[src/rtl/blackjack_table_ctrl.sv]
// ---------------------------------------------------------------------------
// blackjack_table_ctrl
//
// Multi-seat blackjack round controller. Deals NUM_SEATS player hands plus a
// dealer hand from an external deck through a req/valid handshake. It then runs
// each seat's turn in order, lets the dealer draw to its threshold, and settles
// every seat against the dealer.
//
// Optional feature macro: DEALER_HIT_SOFT17_EN
//   defined   -> dealer also draws on a soft 17 (ace counted as 11)
//   undefined -> dealer stands on every effective sum >= DEALER_STAND
//
// Ports
//   i_clk          clock, all logic on rising edge
//   i_reset        synchronous active-high reset
//   i_start        begin a round (only honoured in IDLE)
//   i_hit          active seat requests a card
//   i_stand        active seat stands
//   o_card_req     registered request for the next deck card
//   i_card_valid   deck card valid this cycle
//   i_card_rank    1=A, 2..10, 11..13=J/Q/K (0/14/15 are ignored)
//   o_active_seat  seat whose turn it is
//   o_seat_sum     effective sums, seat 0 in the LSBs
//   o_dealer_sum   dealer effective sum
//   o_result       2 bits per seat: 00 none, 01 lose, 10 tie, 11 win
//   o_state        FSM state code
//   o_round_done   one-cycle pulse on entering DONE
// ---------------------------------------------------------------------------
module blackjack_table_ctrl #(
    parameter int NUM_SEATS    = 2,
    parameter int MAX_CARDS    = 5,
    parameter int DEALER_STAND = 17,
    parameter int SUM_W        = 6
) (
    input  logic                       i_clk,
    input  logic                       i_reset,
    input  logic                       i_start,
    input  logic                       i_hit,
    input  logic                       i_stand,
    output logic                       o_card_req,
    input  logic                       i_card_valid,
    input  logic [3:0]                 i_card_rank,
    output logic [1:0]                 o_active_seat,
    output logic [NUM_SEATS*SUM_W-1:0] o_seat_sum,
    output logic [SUM_W-1:0]           o_dealer_sum,
    output logic [NUM_SEATS*2-1:0]     o_result,
    output logic [2:0]                 o_state,
    output logic                       o_round_done
);

    localparam int HANDS = NUM_SEATS + 1;
    localparam int CNT_W = $clog2(MAX_CARDS + 1);

    localparam logic [SUM_W-1:0] SUM_TEN   = SUM_W'(10);
    localparam logic [SUM_W-1:0] SUM_21    = SUM_W'(21);
    localparam logic [SUM_W-1:0] SUM_STAND = SUM_W'(DEALER_STAND);
    localparam logic [SUM_W-1:0] SUM_MAX   = {SUM_W{1'b1}};
    localparam logic [SUM_W:0]   SUM_TEN_X = (SUM_W+1)'(10);
    localparam logic [SUM_W:0]   SUM_21_X  = (SUM_W+1)'(21);
    localparam logic [SUM_W:0]   SUM_MAX_X = {1'b0, {SUM_W{1'b1}}};
`ifdef DEALER_HIT_SOFT17_EN
    localparam logic [SUM_W-1:0] SUM_17    = SUM_W'(17);
`endif

    localparam logic [CNT_W-1:0] CNT_ONE = CNT_W'(1);
    localparam logic [CNT_W-1:0] CNT_TWO = CNT_W'(2);
    localparam logic [CNT_W-1:0] CNT_MAX = CNT_W'(MAX_CARDS);

    localparam logic [2:0] DEALER_IDX = 3'(NUM_SEATS);
    localparam logic [1:0] LAST_SEAT  = 2'(NUM_SEATS - 1);

    localparam logic [1:0] RES_LOSE = 2'b01;
    localparam logic [1:0] RES_TIE  = 2'b10;
    localparam logic [1:0] RES_WIN  = 2'b11;

    typedef enum logic [2:0] {
        IDLE      = 3'd0,
        DEAL      = 3'd1,
        CHK_DBJ   = 3'd2,
        PLAYER    = 3'd3,
        NEXT_SEAT = 3'd4,
        DEALER    = 3'd5,
        SETTLE    = 3'd6,
        DONE      = 3'd7
    } state_t;

    state_t                 state;
    logic                   cardReq;
    logic [1:0]             activeSeat;
    logic [2:0]             dealSeat;
    logic                   dealPass;
    logic                   roundDone;
    logic [NUM_SEATS*2-1:0] result;

    // Hand storage: indices 0..NUM_SEATS-1 are seats, index NUM_SEATS is the dealer
    logic [SUM_W-1:0] hardSum [HANDS];
    logic             hasAce  [HANDS];
    logic [CNT_W-1:0] cardCnt [HANDS];

    logic [SUM_W-1:0] effSum    [HANDS];
    logic             softAce   [HANDS];
    logic             isBust    [HANDS];
    logic             isBj      [HANDS];
    logic             isCharlie [HANDS];

    logic                   rankOk;
    logic                   cardTake;
    logic [3:0]             cardVal;
    logic [2:0]             targetHand;
    logic [SUM_W-1:0]       targetHard;
    logic [SUM_W:0]         addWide;
    logic [SUM_W-1:0]       newHard;
    logic [SUM_W-1:0]       actEff;
    logic [CNT_W-1:0]       actCnt;
    logic                   allBust;
    logic                   dealerDraw;
    logic [NUM_SEATS*2-1:0] settleResult;

    // Per-hand scoring. An ace counts as 11 only while that keeps the hand at
    // 21 or below. Since that needs hard <= 11, the narrow add cannot overflow.
    always_comb begin
        for (int h = 0; h < HANDS; h++) begin
            softAce[h]   = hasAce[h] && (({1'b0, hardSum[h]} + SUM_TEN_X) <= SUM_21_X);
            effSum[h]    = softAce[h] ? (hardSum[h] + SUM_TEN) : hardSum[h];
            isBust[h]    = effSum[h] > SUM_21;
            isBj[h]      = (cardCnt[h] == CNT_TWO) && (effSum[h] == SUM_21);
            isCharlie[h] = (cardCnt[h] == CNT_MAX) && !isBust[h];
        end
    end

    // Card intake. Only ranks 1..13 complete the handshake. Junk ranks leave the
    // request standing so the deck can present another card. The hard sum
    // saturates instead of wrapping.
    always_comb begin
        rankOk   = (i_card_rank != 4'd0) && (i_card_rank <= 4'd13);
        cardTake = cardReq && i_card_valid && rankOk;
        cardVal  = (i_card_rank > 4'd10) ? 4'd10 : i_card_rank;

        case (state)
            DEAL:    targetHand = dealSeat;
            PLAYER:  targetHand = {1'b0, activeSeat};
            default: targetHand = DEALER_IDX;
        endcase

        targetHard = '0;
        for (int h = 0; h < HANDS; h++) begin
            if (targetHand == 3'(h)) begin
                targetHard = hardSum[h];
            end
        end

        addWide = {1'b0, targetHard} + (SUM_W+1)'(cardVal);
        newHard = (addWide > SUM_MAX_X) ? SUM_MAX : addWide[SUM_W-1:0];
    end

    // Active seat view and the "everyone busted" shortcut past the dealer
    always_comb begin
        actEff  = '0;
        actCnt  = '0;
        allBust = 1'b1;
        for (int s = 0; s < NUM_SEATS; s++) begin
            if (activeSeat == 2'(s)) begin
                actEff = effSum[s];
                actCnt = cardCnt[s];
            end
            allBust = allBust && isBust[s];
        end
    end

    // Dealer keeps drawing while under the stand threshold and short of a
    // charlie. The optional soft-17 rule adds one more draw case.
    always_comb begin
        dealerDraw = (cardCnt[NUM_SEATS] < CNT_MAX) && (effSum[NUM_SEATS] < SUM_STAND);
`ifdef DEALER_HIT_SOFT17_EN
        if ((cardCnt[NUM_SEATS] < CNT_MAX) && softAce[NUM_SEATS] &&
            (effSum[NUM_SEATS] == SUM_17)) begin
            dealerDraw = 1'b1;
        end
`endif
    end

    // Settlement priority for each seat. The first rule that matches decides.
    always_comb begin
        settleResult = '0;
        for (int s = 0; s < NUM_SEATS; s++) begin
            if (isBj[NUM_SEATS])
                settleResult[2*s +: 2] = isBj[s] ? RES_TIE : RES_LOSE;
            else if (isBust[s])
                settleResult[2*s +: 2] = RES_LOSE;
            else if (isBj[s])
                settleResult[2*s +: 2] = RES_WIN;
            else if (isBust[NUM_SEATS])
                settleResult[2*s +: 2] = RES_WIN;
            else if (isCharlie[s])
                settleResult[2*s +: 2] = RES_WIN;
            else if (isCharlie[NUM_SEATS])
                settleResult[2*s +: 2] = RES_LOSE;
            else if (effSum[s] > effSum[NUM_SEATS])
                settleResult[2*s +: 2] = RES_WIN;
            else if (effSum[s] == effSum[NUM_SEATS])
                settleResult[2*s +: 2] = RES_TIE;
            else
                settleResult[2*s +: 2] = RES_LOSE;
        end
    end

    // Round FSM. A taken card lands in whichever hand the current state
    // targets, and the request always drops for a cycle after each take.
    // Reset has priority and discards any card presented on the same edge.
    always_ff @(posedge i_clk) begin
        if (i_reset) begin
            state      <= IDLE;
            cardReq    <= 1'b0;
            activeSeat <= '0;
            dealSeat   <= '0;
            dealPass   <= 1'b0;
            roundDone  <= 1'b0;
            result     <= '0;
            for (int h = 0; h < HANDS; h++) begin
                hardSum[h] <= '0;
                hasAce[h]  <= 1'b0;
                cardCnt[h] <= '0;
            end
        end else begin
            roundDone <= 1'b0;

            if (cardTake) begin
                cardReq <= 1'b0;
                for (int h = 0; h < HANDS; h++) begin
                    if (targetHand == 3'(h)) begin
                        hardSum[h] <= newHard;
                        hasAce[h]  <= hasAce[h] || (i_card_rank == 4'd1);
                        cardCnt[h] <= cardCnt[h] + CNT_ONE;
                    end
                end
            end

            case (state)
                IDLE: begin
                    if (i_start) begin
                        for (int h = 0; h < HANDS; h++) begin
                            hardSum[h] <= '0;
                            hasAce[h]  <= 1'b0;
                            cardCnt[h] <= '0;
                        end
                        result     <= '0;
                        dealSeat   <= '0;
                        dealPass   <= 1'b0;
                        activeSeat <= '0;
                        cardReq    <= 1'b1;
                        state      <= DEAL;
                    end
                end

                DEAL: begin
                    if (cardTake) begin
                        if (dealSeat == DEALER_IDX) begin
                            dealSeat <= '0;
                            if (dealPass)
                                state <= CHK_DBJ;
                            else
                                dealPass <= 1'b1;
                        end else begin
                            dealSeat <= dealSeat + 3'd1;
                        end
                    end else if (!cardReq) begin
                        cardReq <= 1'b1;
                    end
                end

                CHK_DBJ: begin
                    activeSeat <= '0;
                    state      <= isBj[NUM_SEATS] ? SETTLE : PLAYER;
                end

                PLAYER: begin
                    if (!cardReq) begin
                        if ((actEff >= SUM_21) || (actCnt >= CNT_MAX))
                            state <= NEXT_SEAT;
                        else if (i_stand)
                            state <= NEXT_SEAT;
                        else if (i_hit)
                            cardReq <= 1'b1;
                    end
                end

                NEXT_SEAT: begin
                    if (activeSeat == LAST_SEAT) begin
                        state <= allBust ? SETTLE : DEALER;
                    end else begin
                        activeSeat <= activeSeat + 2'd1;
                        state      <= PLAYER;
                    end
                end

                DEALER: begin
                    if (!cardReq) begin
                        if (dealerDraw)
                            cardReq <= 1'b1;
                        else
                            state <= SETTLE;
                    end
                end

                SETTLE: begin
                    result    <= settleResult;
                    roundDone <= 1'b1;
                    state     <= DONE;
                end

                DONE: begin
                    state <= IDLE;
                end

                default: begin
                    state <= IDLE;
                end
            endcase
        end
    end

    // Output mapping, seat 0 in the low bits
    always_comb begin
        o_seat_sum = '0;
        for (int s = 0; s < NUM_SEATS; s++) begin
            o_seat_sum[s*SUM_W +: SUM_W] = effSum[s];
        end
    end

    assign o_dealer_sum  = effSum[NUM_SEATS];
    assign o_card_req    = cardReq;
    assign o_active_seat = activeSeat;
    assign o_result      = result;
    assign o_state       = state;
    assign o_round_done  = roundDone;

endmodule

[config.mk]
export PLATFORM = ihp-sg13g2
export DESIGN_NAME = blackjack_table_ctrl
export DESIGN_NICKNAME = d
export VERILOG_FILES = /design/src/rtl/blackjack_table_ctrl.sv
export SDC_FILE = /design/constraint.sdc
export NUM_CORES = 1
export LEC_CHECK = 0
export BUFFER_PORTS_ARGS = -buffer_cell sg13g2_buf_2
export CORE_ASPECT_RATIO = 1.2
export CORE_MARGIN = 30
export CORE_UTILIZATION = 50
export CTS_CLUSTER_SIZE = 8
export DETAILED_ROUTE_END_ITERATION = 16
export HOLD_SLACK_MARGIN = 0.12
export PLACE_DENSITY = 0.76
export SLEW_MARGIN = 5
export SYNTH_ARGS = -nofsm -noshare
export SYNTH_HDL_FRONTEND = slang
export SYNTH_SLANG_ARGS = --single-unit
[constraint.sdc]
create_clock -name i_clk -period 3.7 [get_ports i_clk]
set_input_delay 0.74 -clock i_clk [delete_from_list [all_inputs] [get_ports i_clk]]
set_output_delay 0.74 -clock i_clk [all_outputs]
set_load 0.01 [all_outputs]
==> metrics.md <==
| Metric | Value |
|---|---|
| Pre-Repair DR Iteration Count | `5` |
| Mux contribution to synthesized area | `2.381%` |
| TritonCTS Buffers | `9` |
| Fraction of layout cells with a size suffix above 1 | `9.801%` |
| CTS root buf | `buf_4` |
| Post-CTS Setup Inserts | `0` |
| Post-synthesis register bit count | `45` |
| WL/cell | `26.08 um` |
| Setup TNS | `0 ns` |
| GP Congestion | `0.5037` |
| Largest net degree at the start of global routing | `9` |
| Slew Viols, Final | `0` |
| Post-route clock skew | `0.01011 ns` |
| F_max | `445.0 MHz` |
| IO Port Bufs | `38` |
| Vias in the first global route | `3726` |
| N_taps | `0` |
| Util after Layout | `52.95%` |
| Num rows | `34` |
| Max FO, Critical Path | `8` |
| First-pass GRT wire length | `24.26 mm` |
| Worst EP required | `3.81 ns` |
| Complex-gate fraction of the synthesized area | `17.82%` |
| Nets | `611` |
| Slew @ Worst Pin | `0.4800 ns` |
| Max-slew headroom | `80.86%` |
| Gr usage total | `6.618%` |
| Die area | `0.03189 mm^2` |
| Chip width | `168.1 um` |
| Metal4 wire length | `940 um` |
| Leakage | `426.4 nW` |
| Cell Pwr Density | `147.0 mW/mm^2` |
| Cells after synthesis | `534` |
| WL final | `15.70 mm` |
| Metal3 wire length | `6.782 mm` |
| Initial antenna violation count | `0` |
| Max Root-Sink Buffers | `2` |
| Clock sink count | `45` |
| Min Tclk post-route | `2.247 ns` |
| PostCTS Resize Cnt | `0` |
| Worst setup SP type | `input port` |
| Xor-xnor portion of the synthesized cell area | `6.005%` |
| Max VDD drop | `1.444 mV` |
| Vias per std cell | `6.341` |
| Via count | `3817` |
| Worst-path clk slew | `0.05 ns` |
| Grt ovf | `0` |
| CP Class | `in -> reg` |
| Combinational family with the most area after synthesis | `simple AND/OR/NAND/NOR gates` |
| Endpoint type of the worst setup path | `flop` |
| Count of cell types in the netlist | `38` |
| Max-cap viol count | `0` |
| Ant. Diodes | `0` |
| Initial core utilization | `50.74%` |
| Die height | `189.7 um` |
| Post-DP HPWL | `12.57 mm` |
| Simple-gate share of the synthesized area | `30.08%` |
| Post-route ant nets | `0` |
| RSZ-0062 raised after global routing | `false` |
| Synthesized area | `0.007011 mm^2` |
| Hold Path Class | `reg -> reg` |
| Top_reg_cell synth | `dfrbpq_1` |
| Worst EP arrival | `2.35 ns` |
| Remaining DRCs | `0` |
| # setup viols final | `0` |
| Post-cts hold buffer count | `0` |
| CTS tree | `built` |
| Num ports | `39` |
| Seq/Total Area, Yosys | `31.45%` |
| Syn Area/Cell | `13.13 um^2` |
| P&R area growth vs syn | `4.374%` |
| H-tree depth | `3` |
| Worst-Skew Late Latency | `0.24 ns` |
| Synth Warn # | `1` |
| Status | `complete, no violations` |
| Core area | `0.01382 mm^2` |
| WL Metal2 | `7.962 mm` |
| Final hold violation count | `0` |
| Max-fanout violation count | `0` |
| Fin crit share | `60.74%` |
| First DRT Iteration DRCs | `290` |
==> cells in the final DEF, fill, tap and decap left out, types with 5 or more instances in the layout <==
cell type / Yosys / final
nand3b_1: 9 / 9
nand2_1: 48 / 48
buf_2: 3 / 38
xnor2_1: 16 / 16
nor2b_1: 16 / 16
or2_1: 7 / 7
xor2_1: 13 / 13
a21o_1: 9 / 9
nor2_1: 67 / 67
a21oi_1: 42 / 42
mux2_1: 7 / 7
buf_4: 6 / 9
nor4_1: 8 / 8
dfrbpq_1: 45 / 45
inv_1: 36 / 39
a221oi_1: 5 / 5
nand2b_1: 13 / 13
tiehi: 1 / 45
o21ai_1: 48 / 48
nand4_1: 6 / 6
buf_1: 27 / 21
and2_1: 10 / 10
nand3_1: 20 / 20
nor3_1: 19 / 19
a22oi_1: 20 / 20
==> where the power goes <==
group          switching (W)  internal [W]
clock network       0.000116     0.0000920
registers          0.0000113      0.000674
logic               0.000117     0.0000659
==> layer usage <==
metal   vias to the layer above  part of all wire (%)  track usage, %
Metal3                      151                    43           9.923
Metal2                     1746                    51           17.31
Metal5                        -                 0.089               0
Metal1                     1918                     -               -
Metal4                        2                   6.0         0.06993
==> layout make-up <==
type / instances / area [um^2]
timing repair buffer: 59 / 497.1
clock inverter: 3 / 16.33
inverter: 36 / 196.0
tie: 45 / 326.6
sequential: 45 / 2205
clock buffer: 9 / 130.6
fill: 844 / 6501
multi-input combinational: 405 / 3946
==> critical path: stages <==
cell     delay, ns
buf_2         0.10
or4_1         0.11
nand4_1       0.41
nor3_1        0.38
nor2_1        0.21
nor2_1        0.23
a22oi_1       0.10
nor2_1        0.07
==> flip-flops by register name (all words and copies together) (netlist names) <==
name           count
cardCnt            9
dealPass           1
dealSeat           3
hardSum           18
hasAce             3
o_active_seat      2
o_card_req         1
o_result           4
o_round_done       1
o_state            3
==> synthesized netlist by cell type, types with 2 or more instances <==
| library cell | count | area (um^2) |
|---|---|---|
| xor2_1 | 13 | 188.7 |
| nand3_1 | 20 | 181.4 |
| mux2_1 | 7 | 127.0 |
| buf_16 | 4 | 181.4 |
| and3_1 | 4 | 50.80 |
| nor3_2 | 3 | 48.99 |
| nor2_1 | 67 | 486.3 |
| buf_1 | 27 | 196.0 |
| nand4_1 | 6 | 65.32 |
| nand2_2 | 2 | 21.77 |
| a22oi_1 | 20 | 217.0 |
| buf_8 | 7 | 165.1 |
| a21o_1 | 9 | 114.3 |
| xnor2_1 | 16 | 232.2 |
| buf_2 | 3 | 27.22 |
| or2_1 | 7 | 63.50 |
| nand2_1 | 48 | 348.4 |
| nand3b_1 | 9 | 114.3 |
| nor2b_1 | 16 | 145.2 |
| o21ai_1 | 48 | 435.5 |
| a221oi_1 | 5 | 72.58 |
| nand2b_1 | 13 | 117.9 |
| a21oi_1 | 42 | 381.0 |
| mux2_2 | 2 | 39.92 |
| inv_1 | 36 | 196.0 |
| nor3_1 | 19 | 172.4 |
| and2_1 | 10 | 90.72 |
| or3_1 | 4 | 50.80 |
| nor4_1 | 8 | 87.09 |
| nor2_2 | 2 | 21.77 |
| buf_4 | 6 | 87.09 |
| dfrbpq_1 | 45 | 2204 |
==> worst paths after layout <==
path	start	endpoint	slack, ns	cells past startpoint
setup / recovery	i_card_rank[3]	hardSum[0][8]$_SDFFE_PP0P_	1.45	8
hold / removal	dealPass$_SDFFE_PP0P_	dealPass$_SDFFE_PP0P_	0.29	2
setup reg to reg	o_state[0]$_SDFFE_PP0P_	hardSum[0][5]$_SDFFE_PP0P_	1.65	10
hold reg to reg	dealPass$_SDFFE_PP0P_	dealPass$_SDFFE_PP0P_	0.29	2
==> metrics by stage <==
stage	instance area (um^2)	hold WS, ns	setup WS (ns)	power, W	instances
finish	7317	0.2869	1.453	0.001076	602
global route	7317	0.3039	1.336	0.001123	602
CTS	7317	0.2894	1.487	0.001079	602
detailed placement	7171	0.2757	1.240	0.0008742	590
global placement	7171	0.2748	1.295	0.0008702	590
floorplan	7330	0.2618	1.788	0.0008437	578
==> logic make-up (layout without fill, tap and decap cells) <==
| group | after synthesis | after routing |
|---|---|---|
| compound gates | 126 | 126 |
| xor+xnor | 29 | 29 |
| buf+inv | 83 | 107 |
| flops | 45 | 45 |
| mux | 9 | 9 |
| other cells | 1 | 45 |
| simple gates | 241 | 241 |
No activity file was read; power rests on OpenSTA's default activity.
